**config.mk**
```make
export PLATFORM = ihp-sg13g2
export DESIGN_NAME = sdft_scheduler_flat
export DESIGN_NICKNAME = d
export VERILOG_FILES = /design/src/rtl/sdft_pkg.sv /design/src/rtl/sdft_scheduler_if.sv /design/src/rtl/sdft_sample_buffer.sv /design/src/rtl/sdft_scheduler.sv /design/src/flat_wrapper.sv
export SDC_FILE = /design/constraint.sdc
export NUM_CORES = 1
export LEC_CHECK = 0
export ABC_AREA = 1
export BUFFER_PORTS_ARGS = -buffer_cell sg13g2_buf_1
export CAP_MARGIN = 20
export CORE_ASPECT_RATIO = 0.5
export CORE_MARGIN = 22
export CORE_UTILIZATION = 46
export DETAILED_ROUTE_END_ITERATION = 16
export PLACE_DENSITY = 0.79
export SLEW_MARGIN = 20
export SYNTH_ARGS = -nofsm -noshare
export SYNTH_HDL_FRONTEND = slang
export SYNTH_SLANG_ARGS = --single-unit
```
**constraint.sdc**
```tcl
create_clock -name clk -period 1.35 [get_ports clk]
set_clock_uncertainty 0.05 [all_clocks]
set_input_delay 0.27 -clock clk [delete_from_list [all_inputs] [get_ports clk]]
set_output_delay 0.27 -clock clk [all_outputs]
set_load 0.05 [all_outputs]
```
**src/rtl/sdft_pkg.sv**
```systemverilog
// Shared constants and state encodings for the sliding-DFT scheduler.
package sdft_pkg;

   localparam int unsigned DATA_W     = 8;
   localparam int unsigned FREQ_BINS  = 320;
   localparam int unsigned FREQ_W     = 16;
   localparam int unsigned BIN_ADDR_W = $clog2(FREQ_BINS);

   typedef enum logic [2:0] {
      S_IDLE,
      S_START,
      S_RD_A,
      S_RD_B,
      S_GAP,
      S_BUSY
   } state_t;

   // Successor of S_BUSY once the core reports ready again
   typedef enum logic [1:0] {
      PH_IDLE,
      PH_RD_B,
      PH_ACK
   } phase_t;

endpackage

```
**src/rtl/sdft_scheduler_if.sv**
```systemverilog
// Bus bundle between the scheduler, the ADC/display side and the sliding-DFT core.
interface sdft_scheduler_if;
   import sdft_pkg::*;

   logic                  adc_valid;
   logic [DATA_W-1:0]     adc_data;
   logic                  disp_req;
   logic [BIN_ADDR_W-1:0] disp_addr;
   logic                  disp_ack;
   logic [FREQ_W-1:0]     disp_data;
   logic                  overrun;
   logic                  overrun_clr;
   logic [DATA_W-1:0]     sdft_sample;
   logic                  sdft_start;
   logic                  sdft_read;
   logic [BIN_ADDR_W-1:0] sdft_bin_addr;
   logic [FREQ_W-1:0]     sdft_bin_out;
   logic                  sdft_ready;

   modport master (
      input  adc_valid, adc_data, disp_req, disp_addr, overrun_clr,
             sdft_bin_out, sdft_ready,
      output disp_ack, disp_data, overrun, sdft_sample, sdft_start,
             sdft_read, sdft_bin_addr
   );

   modport slave (
      output adc_valid, adc_data, disp_req, disp_addr, overrun_clr,
             sdft_bin_out, sdft_ready,
      input  disp_ack, disp_data, overrun, sdft_sample, sdft_start,
             sdft_read, sdft_bin_addr
   );

endinterface

```
**src/rtl/sdft_sample_buffer.sv**
```systemverilog
// One-deep ADC sample buffer with sticky overrun flag.
module sdft_sample_buffer
   import sdft_pkg::*;
(
   input  logic              clk,
   input  logic              reset,
   input  logic              adc_valid,
   input  logic [DATA_W-1:0] adc_data,
   input  logic              issue,
   input  logic              overrun_clr,
   output logic [DATA_W-1:0] pending_data,
   output logic              sample_pending,
   output logic              overrun
);

   // Latest sample always wins; an issue in the same cycle has already taken the old value
   always_ff @(posedge clk or posedge reset) begin
      if (reset) begin
         pending_data   <= '0;
         sample_pending <= 1'b0;
      end else begin
         if (adc_valid) begin
            pending_data   <= adc_data;
            sample_pending <= 1'b1;
         end else if (issue) begin
            sample_pending <= 1'b0;
         end
      end
   end

   // Overrun sets when an unissued sample is overwritten; set beats clear
   always_ff @(posedge clk or posedge reset) begin
      if (reset) begin
         overrun <= 1'b0;
      end else if (adc_valid && sample_pending && !issue) begin
         overrun <= 1'b1;
      end else if (overrun_clr) begin
         overrun <= 1'b0;
      end
   end

endmodule

```
**src/rtl/sdft_scheduler.sv**
```systemverilog
// Arbitrates ADC sample starts and display bin reads onto the sliding-DFT core.
module sdft_scheduler
   import sdft_pkg::*;
(
   input  logic             clk,
   input  logic             reset,
   sdft_scheduler_if.master bus
);

   state_t                state_q, state_d;
   phase_t                phase_q;
   logic                  last_was_start;
   logic [DATA_W-1:0]     sample_q;
   logic [BIN_ADDR_W-1:0] bin_addr_q;
   logic [FREQ_W-1:0]     disp_data_q;
   logic                  disp_ack_q;
   logic [DATA_W-1:0]     pending_data;
   logic                  sample_pending;
   logic                  idle_ready, grant_start, grant_read, ack_now;

   sdft_sample_buffer u_buf (
      .clk            (clk),
      .reset          (reset),
      .adc_valid      (bus.adc_valid),
      .adc_data       (bus.adc_data),
      .issue          (grant_start),
      .overrun_clr    (bus.overrun_clr),
      .pending_data   (pending_data),
      .sample_pending (sample_pending),
      .overrun        (bus.overrun)
   );

   // Round-robin grant between a pending sample and a display request
   always_comb begin
      idle_ready  = (state_q == S_IDLE) && bus.sdft_ready;
      grant_start = idle_ready && sample_pending && (!bus.disp_req || !last_was_start);
      grant_read  = idle_ready && bus.disp_req && (!sample_pending || last_was_start);
      ack_now     = (state_q == S_BUSY) && bus.sdft_ready && (phase_q == PH_ACK);
   end

   // State register
   always_ff @(posedge clk or posedge reset) begin
      if (reset) state_q <= S_IDLE;
      else       state_q <= state_d;
   end

   // Next-state logic: every pulse is followed by one ignored-ready gap cycle
   always_comb begin
      state_d = state_q;
      case (state_q)
         S_IDLE: begin
            if (grant_start)     state_d = S_START;
            else if (grant_read) state_d = S_RD_A;
         end
         S_START, S_RD_A, S_RD_B: state_d = S_GAP;
         S_GAP:  state_d = S_BUSY;
         S_BUSY: begin
            if (bus.sdft_ready) state_d = (phase_q == PH_RD_B) ? S_RD_B : S_IDLE;
         end
         default: state_d = S_IDLE;
      endcase
   end

   // Command operands, read phase tracking and display result capture
   always_ff @(posedge clk or posedge reset) begin
      if (reset) begin
         phase_q        <= PH_IDLE;
         last_was_start <= 1'b0;
         sample_q       <= '0;
         bin_addr_q     <= '0;
         disp_data_q    <= '0;
         disp_ack_q     <= 1'b0;
      end else begin
         if (grant_start) begin
            sample_q       <= pending_data;
            last_was_start <= 1'b1;
            phase_q        <= PH_IDLE;
         end
         if (grant_read) begin
            bin_addr_q     <= bus.disp_addr;
            last_was_start <= 1'b0;
            phase_q        <= PH_RD_B;
         end
         // Second read of the pair returns the wanted bin because of the core's one-read lag
         if (state_q == S_RD_B) phase_q <= PH_ACK;
         disp_ack_q <= ack_now;
         if (ack_now) disp_data_q <= bus.sdft_bin_out;
      end
   end

   // Outputs decoded from state and registers
   always_comb begin
      bus.sdft_start    = (state_q == S_START);
      bus.sdft_read     = (state_q == S_RD_A) || (state_q == S_RD_B);
      bus.sdft_sample   = sample_q;
      bus.sdft_bin_addr = bin_addr_q;
      bus.disp_data     = disp_data_q;
      bus.disp_ack      = disp_ack_q;
   end

endmodule
```
**src/flat_wrapper.sv**
```systemverilog
// flat-port wrapper written by rule: the top's interface ports become plain ports
module sdft_scheduler_flat import sdft_pkg::*;
  (clk, reset, bus_adc_valid, bus_adc_data, bus_disp_req, bus_disp_addr, bus_overrun_clr, bus_sdft_bin_out, bus_sdft_ready, bus_disp_ack, bus_disp_data, bus_overrun, bus_sdft_sample, bus_sdft_start, bus_sdft_read, bus_sdft_bin_addr);
  sdft_scheduler_if bus_i ();
  input  logic clk;
  input  logic reset;
  input wire logic [$bits(bus_i.adc_valid)-1:0] bus_adc_valid;
  input wire logic [$bits(bus_i.adc_data)-1:0] bus_adc_data;
  input wire logic [$bits(bus_i.disp_req)-1:0] bus_disp_req;
  input wire logic [$bits(bus_i.disp_addr)-1:0] bus_disp_addr;
  input wire logic [$bits(bus_i.overrun_clr)-1:0] bus_overrun_clr;
  input wire logic [$bits(bus_i.sdft_bin_out)-1:0] bus_sdft_bin_out;
  input wire logic [$bits(bus_i.sdft_ready)-1:0] bus_sdft_ready;
  output wire logic [$bits(bus_i.disp_ack)-1:0] bus_disp_ack;
  output wire logic [$bits(bus_i.disp_data)-1:0] bus_disp_data;
  output wire logic [$bits(bus_i.overrun)-1:0] bus_overrun;
  output wire logic [$bits(bus_i.sdft_sample)-1:0] bus_sdft_sample;
  output wire logic [$bits(bus_i.sdft_start)-1:0] bus_sdft_start;
  output wire logic [$bits(bus_i.sdft_read)-1:0] bus_sdft_read;
  output wire logic [$bits(bus_i.sdft_bin_addr)-1:0] bus_sdft_bin_addr;
  assign bus_i.adc_valid = bus_adc_valid;
  assign bus_i.adc_data = bus_adc_data;
  assign bus_i.disp_req = bus_disp_req;
  assign bus_i.disp_addr = bus_disp_addr;
  assign bus_i.overrun_clr = bus_overrun_clr;
  assign bus_i.sdft_bin_out = bus_sdft_bin_out;
  assign bus_i.sdft_ready = bus_sdft_ready;
  assign bus_disp_ack = bus_i.disp_ack;
  assign bus_disp_data = bus_i.disp_data;
  assign bus_overrun = bus_i.overrun;
  assign bus_sdft_sample = bus_i.sdft_sample;
  assign bus_sdft_start = bus_i.sdft_start;
  assign bus_sdft_read = bus_i.sdft_read;
  assign bus_sdft_bin_addr = bus_i.sdft_bin_addr;
  sdft_scheduler u_core (.clk(clk), .reset(reset), .bus(bus_i));
endmodule
```
==> impl_metrics.csv, run 1 <==
group,metric,value,unit
outcome,outcome,"finished, final reports clean",
sta,final.setup.tns,0,ns
hold_path,hp-class,"in -> reg",
global_routing,grt_pass1_wl,11.2,mm
synth,synth_top_area_share,64.0,%
cells_and_area,drive_gt1_share,5.00,%
global_routing,grt_pass1_vias,1718,
setup_path,startpoint_type,"register",
cts,cts_hold_buffers,0,
die,core_area,7780,um^2
synth,synth_most_common_cell,"nand2_1",
cts,ctsLongestPathBuffers,2,
sta,hold_slack,0.151,ns
global_routing,gr-usage-metal3,8.04,%
synth,yosysTopAreaCell,"dfrbpq_1",
pwr,powerDensity,1100,nW/um^2
die,die_area,18800,um^2
sta,rsz0062_at_grt,"false",
cells_and_area,final_cell_count_no_fill,320,
global_routing,grt_overflow,0,
cells_and_area,final_cell_area,4530,um^2
drt,viasPerCell,5.07,
cts,cts_tree,"done",
synth,ys_warn_count,1,
placed_design,io_buffers,75,
setup_path,crit_fanout,3,
synth,yosys-top-cells-count,"nand2_1, dfrbpq_1, o21ai_1",
global_routing,grt_start_max_net_pins,9,
sta,min_period_over_period,86.2,%
synth,synth_fp_nets,258,
sta,finalHoldViolCount,0,
setup_path,critical_path_required,1.03,ns
placed_design,dp_hpwl,5.83,mm
sta,worst_pin_slew,0.237,ns
die,io_pins,76,
placed_design,dp_slack,0.160,ns
synth,ys_seq_area_share,64.0,%
global_routing,grt-busiest-layer,"Metal2",
cts,path_clk_slew,0.05,ns
synth,synth_cell_types,20,
setup_path,path_cells,"inv_1 -> nor3_1 -> buf_1",
drt,avgRoutedWirePerCell,21.9,um
pwr,ir_drop,19.3,mV
sta,drv_slew,0,
synth,syn_inst,219,
synth,yosys-top-cells-area,"dfrbpq_1, o21ai_1, nand2_1",
setup_path,worstPathArrival,0.84,ns
cells_and_area,layout.nets,355,
die,die_w,173,um
placed_design,dp.cells,305,
cts,clock-root-buffer,"buf_4",
die,die_y,108,um
drt,drtIter0Drc,55,
drt,drcViolationCount,0,
setup_path,critPathTopFamily,"buffers and inverters",
placed_design,placed_area,4370,um^2
setup_path,cp-end-kind,"output port",
sta,slew_headroom,90.5,%
global_routing,metal2_usage,13.8,%
cts,post_cts_resized,0,
cts,clock_sink_count,50,
global_routing,antenna_found_initial,0,
cts,cts_setup_buffers,0,
drt,wirelength,7.00,mm
die,initial_utilization,49.2,%
sta,setup_viol,0,
cts,cts_max_level,3,
die,rows,16,
global_routing,track_usage,5.28,%
global_routing,grtUsagemetal4,0,%
pwr,p_leak,227,nW
synth,syn_area_per_cell,17.5,um^2
synth,synth_seq_cells,50,
sta,drv_fanout,0,
drt,drt_first_pass_iters,4,
cells_and_area,syn_to_final_growth,18.4,%
setup_path,criticalPathCategory,"reg -> out",
sta,timing.final.ws_setup,0.186,ns
placed_design,place_congestion,0.549,
drt,postRouteAntennaNets,0,
setup_path,cpPeakStageDelay,0.24,ns
drt,vias,1622,
die,tapcell.inserted,0,
cts,clk_latency,0.22,ns
flow_run,cap_violations,0,
cts,numCtsBuffers,9,
cells_and_area,num_antenna_cells,0,
sta,final.min_clock_period,1.16,ns
setup_path,crit_buf_inv,2,
synth,syn_area,3820,um^2
setup_path,crit_slowest_cell,"buf_1",
sta,fmax,0.859,GHz
synth,ys.flop_type,"dfrbpq_1",
setup_path,rrSetupSlack,0.22,ns
where the power goes:
part           internal [mW]  switching [mW]
logic                  0.368            1.17
clock network          0.259           0.307
registers               2.73           0.170
total                   3.35            1.64
layout make-up:
| type | count | area [um^2] |
|---|---|---|
| inverter | 43 | 243 |
| clock buffer | 9 | 131 |
| sequential | 50 | 2450 |
| timing repair buffer | 96 | 699 |
| fill | 412 | 3250 |
| clock inverter | 6 | 32.7 |
| multi-input combinational | 116 | 974 |
stage by stage:
stage          power (mW)  utilization (%)
3_3_place_gp         4.44             56.1
3_5_place_dp         4.49             56.1
6_report             5.00             58.2
4_1_cts              5.06             58.2
5_1_grt              5.26             58.2
2_1_floorplan        4.08                -
flip-flops by register name, indices dropped and copies added, names as in the netlist:
| register | count |
|---|---|
| u_core.bus.sdft_bin_addr | 9 |
| u_core.last_was_start | 1 |
| u_core.bus.disp_ack | 1 |
| u_core.state_q | 3 |
| u_core.u_buf.sample_pending | 1 |
| u_core.bus.sdft_sample | 8 |
| u_core.phase_q | 2 |
| u_core.u_buf.overrun | 1 |
| u_core.bus.disp_data | 16 |
| u_core.u_buf.pending_data | 8 |
cell families after synthesis:
| kind of cell | after synthesis | share of synthesized area, % |
|---|---|---|
| compound gates | 48 | 11.6 |
| flops | 50 | 64.0 |
| simple gates | 68 | 13.9 |
| buf+inv | 53 | 10.5 |
worst register-to-register path, delay by kind of cell, from the launching register on:
kind                   cells  stage delay (ns)
AOI/OAI and AO/OA          1             0.07
buffers and inverters      1             0.19
DFF                        1             0.22
and+or+nand+nor            5             0.48
cell usage in the layout (no fill, tap or decap):
| master | instances |
|---|---|
| buf_1 | 95 |
| nand2_1 | 51 |
| dfrbpq_1 | 50 |
| inv_1 | 46 |
| o21ai_1 | 43 |
| buf_4 | 9 |
| nor2_1 | 4 |
| nor3_1 | 4 |
| a21oi_1 | 3 |
| and3_1 | 2 |
| nand3_1 | 2 |
| nand2b_1 | 2 |
| inv_2 | 2 |
| a21o_1 | 2 |
| nor2_2 | 1 |
| nor2b_2 | 1 |
| nand2_2 | 1 |
| inv_4 | 1 |
| buf_2 | 1 |
routing by layer:
metal   wire [um]  up-vias
Metal4         49        0
Metal5          0        -
Metal2       4040      692
Metal1          -      914
Metal3       2920       16
worst paths after layout:
kind / startpoint / end / cells after the start
setup / recovery: u_core.state_q[0] / bus_sdft_start / 3
min in group asynchronous: reset / u_core.bus.sdft_bin_addr[2] / 3
max in group asynchronous: reset / u_core.phase_q[1] / 3
hold reg to reg: u_core.bus.disp_data[8] / u_core.bus.disp_data[8] / 2
hold / removal: bus_adc_data[1] / u_core.u_buf.pending_data[1] / 3
setup reg to reg: u_core.state_q[2] / u_core.bus.sdft_sample[3] / 7
(Power assumes the default switching activity.)
==> run 2: changes to the inputs <==
CORE_UTILIZATION = 45   (was 46)
PLACE_DENSITY = 0.77   (was 0.79)
==> run 2 against run 1 <==
  * Wire length up 1.5%
  * Design area is 0.88% higher
  * Register-to-register slack improved by 0.05 ns
  * Clock power up 1%
  * Flip-flop and latch count unchanged
  * Largest cell class unchanged
  * Critical path depth is the same
==> impl_metrics.csv, run 2 (synthesized netlist as in run 1, its figures left out) <==
group,metric,value,unit
sta,drv_fanout,0,
drt,drcViolationCount,0,
global_routing,grt_start_max_net_pins,9,
hold_path,hp-class,"in -> reg",
sta,finalHoldViolCount,0,
cells_and_area,largest_reg_flops,16,
sta,hold_slack,0.149,ns
setup_path,cp-end-kind,"output port",
cts,cts_max_level,3,
sta,drv_slew,0,
die,initial_utilization,45.8,%
die,io_pins,76,
cts,path_clk_slew,0.05,ns
cells_and_area,layout.nets,358,
cts,cts_hold_buffers,0,
cts,ctsLongestPathBuffers,2,
cells_and_area,final_cell_mix,"buf_1, nand2_1, dfrbpq_1",
drt,wl_metal2,4.48,mm
cts,clock_sink_count,50,
drt,vias,1635,
setup_path,worstPathArrival,0.85,ns
setup_path,critical_path_required,1.03,ns
placed_design,dp_hpwl,5.91,mm
drt,viasPerCell,5.06,
placed_design,io_buffers,75,
drt,drt_first_pass_iters,6,
cts,clk_latency,0.23,ns
placed_design,dp_slack,0.201,ns
cts,cts_tree,"done",
sta,fmax,0.852,GHz
drt,top_layer_used,"Metal4",
sta,slew_headroom,90.4,%
sta,timing.final.ws_setup,0.177,ns
global_routing,grt_overflow,0,
cells_and_area,syn_to_final_growth,19.4,%
die,tapcell.inserted,0,
drt,avgRoutedWirePerCell,22.0,um
pwr,p_leak,254,nW
pwr,ir_drop,8.65,mV
die,die_area,19000,um^2
die,die_w,174,um
sta,rsz0062_at_grt,"false",
cts,numCtsBuffers,9,
outcome,outcome,"finished, final reports clean",
placed_design,place_congestion,0.516,
flow_run,cap_violations,0,
sta,setup_viol,0,
drt,dr_wl_metal4,69,um
die,core_area,8360,um^2
cells_and_area,fill_cells,488,
drt,postRouteAntennaNets,0,
global_routing,antenna_found_initial,0,
cts,clock-root-buffer,"buf_4",
cells_and_area,final_common_cell,"buf_1",
global_routing,grt_pass1_wl,11.1,mm
drt,drtIter0Drc,38,
pwr,powerDensity,1100,nW/um^2
global_routing,grt_pass1_vias,1675,
sta,final.min_clock_period,1.17,ns
cts,cts_setup_buffers,0,
sta,final.setup.tns,0,ns
setup_path,criticalPathCategory,"reg -> out",
drt,dr_wl_metal3,2.56,mm
pwr,finalPower,5.02,mW
setup_path,crit_fanout,3,
drt,wirelength,7.11,mm
cts,post_cts_resized,0,
cells_and_area,num_antenna_cells,0,
die,rows,17,
setup_path,startpoint_type,"register",
global_routing,track_usage,5.23,%
cells_and_area,final_core_util,54.7,%
sta,worst_pin_slew,0.241,ns
sta,min_period_over_period,86.9,%
cells_and_area,drive_gt1_share,5.57,%
die,die_y,109,um
-- run 2: cell types whose count changed in the layout (fill, tap and decap cells not counted), sizes merged --
cell  previous run  this run
buf            105       108
-- run 2: layer usage --
metal   global-route usage, %  up-vias
Metal3                   6.95       18
Metal1                      -      918
Metal2                   15.0      699
Metal5                      0        -
Metal4                      0        0
-- run 2: path summary, 6_finish.rpt --
check	from	endpoint	slack (ns)	depth (start not counted)
min in group asynchronous	reset	u_core.bus.disp_data[0]	0.27	2
min	bus_adc_data[1]	u_core.u_buf.pending_data[1]	0.15	3
max	u_core.state_q[1]	bus_sdft_read	0.18	3
max reg2reg	u_core.state_q[2]	u_core.bus.sdft_sample[0]	0.27	7
max in group asynchronous	reset	u_core.bus.sdft_bin_addr[8]	0.61	4
min reg2reg	u_core.bus.sdft_sample[4]	u_core.bus.sdft_sample[4]	0.24	2
-- run 2: critical path, stage by stage (launching register included) --
cell      delay [ns]
dfrbpq_1        0.23
inv_4           0.04
nor2_1          0.11
buf_1           0.24
-- run 2: stage by stage --
step                      cells  area (um^2)
after floorplan             219         3830
after global placement      308         4410
after detailed placement    308         4410
after CTS                   323         4570
after global routing        323         4570
final                       323         4570
-- run 2: power breakdown --
group,switching [mW],internal (mW)
clock,0.313,0.259
combinational,1.17,0.377
sequential,0.178,2.73
total,1.66,3.36
-- run 2: final cells by class --
type | instances | area [um^2] | area share (%)
Multi-Input combinational cell | 116 | 974 | 21.3
Clock inverter | 6 | 32.7 | 0.715
Sequential cell | 50 | 2450 | 53.6
Inverter | 43 | 243 | 5.32
Clock buffer | 9 | 131 | 2.86
Timing Repair Buffer | 99 | 738 | 16.2
==> run 3: changes to the inputs <==
BUFFER_PORTS_ARGS = not set   (was -buffer_cell sg13g2_buf_1)
DONT_BUFFER_PORTS = 1   (was not set)
GPL_TIMING_DRIVEN = 0   (was not set)
PLACE_DENSITY = 0.66   (was 0.77)
RECOVER_POWER = 100   (was not set)
==> run 3 against run 2 <==
  * Hold slack got worse by 0.060 ns
  * Clock power about the same
  * Register-to-register slack got worse by 0.12 ns
  * Non-clock buffer count decreased by 71
  * Critical path depth decreased by 1
  * Setup slack got worse by 0.061 ns
  * Fmax decreased by 4.9%
  * Flip-flop and latch count unchanged
  * Sequential share of layout area increased by 6.7 points
  * Final cell count decreased by 22%
  * Core utilization decreased by 6.1 points
  * Wire length increased by 2.9%
  * Critical endpoint unchanged
  * Largest power group unchanged
==> impl_metrics.csv, run 3 (synthesized netlist as in run 1, its figures left out) <==
group,metric,value,unit
outcome,outcome,"finished, final reports clean",
drt,wirelength,7.31,mm
pwr,switchingPower,1.59,mW
flow_run,cap_violations,0,
hold_path,whs_path_depth,2,
pwr,combPwrFrac,12.1,%
drt,drtIter0Drc,55,
hold_path,hp-class,"in -> reg",
sta,worst_pin_slew,0.525,ns
sta,drv_slew,0,
cells_and_area,seqCellArea,2450,um^2
sta,drv_fanout,0,
cells_and_area,final_core_util,48.6,%
placed_design,io_buffers,0,
cts,clock_sink_count,50,
setup_path,cp-end-kind,"output port",
die,io_pins,76,
cells_and_area,syn_to_final_growth,6.17,%
pwr,swShare,33.0,%
hold_path,min-delay-start,"bus_adc_data[3]",
cts,path_clk_slew,0.05,ns
die,initial_utilization,45.8,%
drt,dr_wl_metal4,31,um
setup_path,startpoint_type,"register",
cts,post_cts_resized,1,
cts,cts_hold_buffers,0,
sta,final.min_clock_period,1.23,ns
cts,clk_latency,0.23,ns
sta,fmax,0.810,GHz
cells_and_area,multi_input_area,974,um^2
cells_and_area,fill_cells,500,
placed_design,place_congestion,0.556,
cells_and_area,final_cell_mix,"nand2_1, dfrbpq_1, inv_1",
sta,setup_viol,0,
drt,avgRoutedWirePerCell,29.0,um
cells_and_area,largest_reg_flops,16,
sta,min_period_over_period,91.4,%
setup_path,rrSetupSlack,0.15,ns
pwr,ir_drop,9.48,mV
sta,slew_headroom,79.1,%
cts,cts_setup_buffers,0,
global_routing,grt_overflow,0,
setup_path,crit_fanout,3,
cts,ctsLongestPathBuffers,2,
drt,drt_first_pass_iters,4,
setup_path,criticalPathCategory,"reg -> out",
placed_design,dp_hpwl,6.03,mm
cts,cts_tree,"done",
pwr,internal_power,3.23,mW
cts,clock-root-buffer,"buf_4",
cells_and_area,final_common_cell,"nand2_1",
setup_path,rr_worst_depth,7,
die,die_y,109,um
cells_and_area,num_antenna_cells,0,
global_routing,grt_start_max_net_pins,9,
sta,rsz0062_at_grt,"false",
pwr,p_leak,283,nW
cells_and_area,layout.nets,287,
drt,viasPerCell,5.63,
global_routing,track_usage,5.34,%
die,tapcell.inserted,0,
cts,cts_max_level,3,
drt,drcViolationCount,0,
setup_path,worstPathArrival,0.91,ns
die,die_area,19000,um^2
drt,vias,1420,
setup_path,critical_path_required,1.03,ns
setup_path,r2r_start,"u_core.state_q[2]",
pwr,powerDensity,1190,nW/um^2
die,rows,17,
setup_path,endpoint,"bus_sdft_read",
global_routing,antenna_found_initial,0,
drt,wl_metal2,4.20,mm
setup_path,startpoint,"u_core.state_q[1]",
drt,dr_wl_metal3,3.08,mm
die,core_area,8360,um^2
setup_path,r2r-end,"u_core.bus.sdft_bin_addr[7]",
cts,numCtsBuffers,9,
pwr,pwr-share-seq,76.0,%
global_routing,grt_pass1_wl,11.2,mm
cells_and_area,drive_gt1_share,5.95,%
sta,final.setup.tns,0,ns
sta,finalHoldViolCount,0,
pwr,p_clk_share,11.9,%
die,die_w,174,um
global_routing,grt_pass1_vias,1555,
drt,postRouteAntennaNets,0,
==> run 3: changes by cell type in the layout (fill, tap and decap cells not counted), moves of 2 or more <==
| cell | before | now |
|---|---|---|
| buf_1 | 96 | 23 |
| buf_2 | 2 | 0 |
| buf_4 | 9 | 13 |
| inv_1 | 46 | 49 |
| inv_2 | 2 | 0 |
==> run 3: per-stage QoR <==
| step | instance area, um^2 | worst slack, ns | std cells | hold slack [ns] | total power [mW] |
|---|---|---|---|---|---|
| 6_report | 4060 | 0.116 | 252 | 0.0888 | 4.82 |
| 5_1_grt | 4060 | 0.0355 | 252 | 0.0653 | 5.03 |
| 4_1_cts | 4130 | 0.0782 | 252 | 0.0715 | 4.91 |
| 3_5_place_dp | 3960 | 0.155 | 237 | 0.240 | 4.32 |
| 3_3_place_gp | 3830 | 0.174 | 219 | 0.234 | 4.26 |
| 2_1_floorplan | 3830 | 0.255 | 219 | 0.224 | 4.08 |
==> run 3: metal layers <==
| metal | GRT usage (%) | part of all wire [%] |
|---|---|---|
| Metal5 | 0 | 0 |
| Metal4 | 0 | 0.42 |
| Metal3 | 8.10 | 42 |
| Metal2 | 14.0 | 57 |
==> run 3: worst min-delay path by stage <==
| stage | endpoint | slack [ns] |
|---|---|---|
| after detailed placement | u_core.u_buf.pending_data[3] | 0.24 |
| after global routing | u_core.u_buf.pending_data[3] | 0.07 |
| after CTS | u_core.u_buf.pending_data[6] | 0.07 |
| final | u_core.u_buf.pending_data[3] | 0.09 |
| after global placement | u_core.u_buf.pending_data[0] | 0.23 |
| after floorplan | u_core.u_buf.pending_data[0] | 0.22 |
==> run 3: critical path, cell delays in order, from the launching register on <==
cell and delay [ns]:
dfrbpq_1 0.21, inv_1 0.06, nor2_1 0.41
==> run 3: area by class of cell <==
type                       count  area share [%]
buffer                        10            2.68
clock buffer                   9            3.22
clock inverter                 6           0.804
inverter                      43            5.76
multi-input combinational    116            24.0
sequential                    50            60.3
timing repair buffer          18            3.22
==> run 3: power groups by stage <==
stage / combinational [mW] / sequential (mW) / clock, mW
floorplan: 0.480 / 3.59 / 0
global placement: 0.554 / 3.71 / 0
detailed placement: 0.603 / 3.72 / 0
CTS: 0.611 / 3.69 / 0.605
global route: 0.671 / 3.72 / 0.648
finish: 0.584 / 3.66 / 0.574
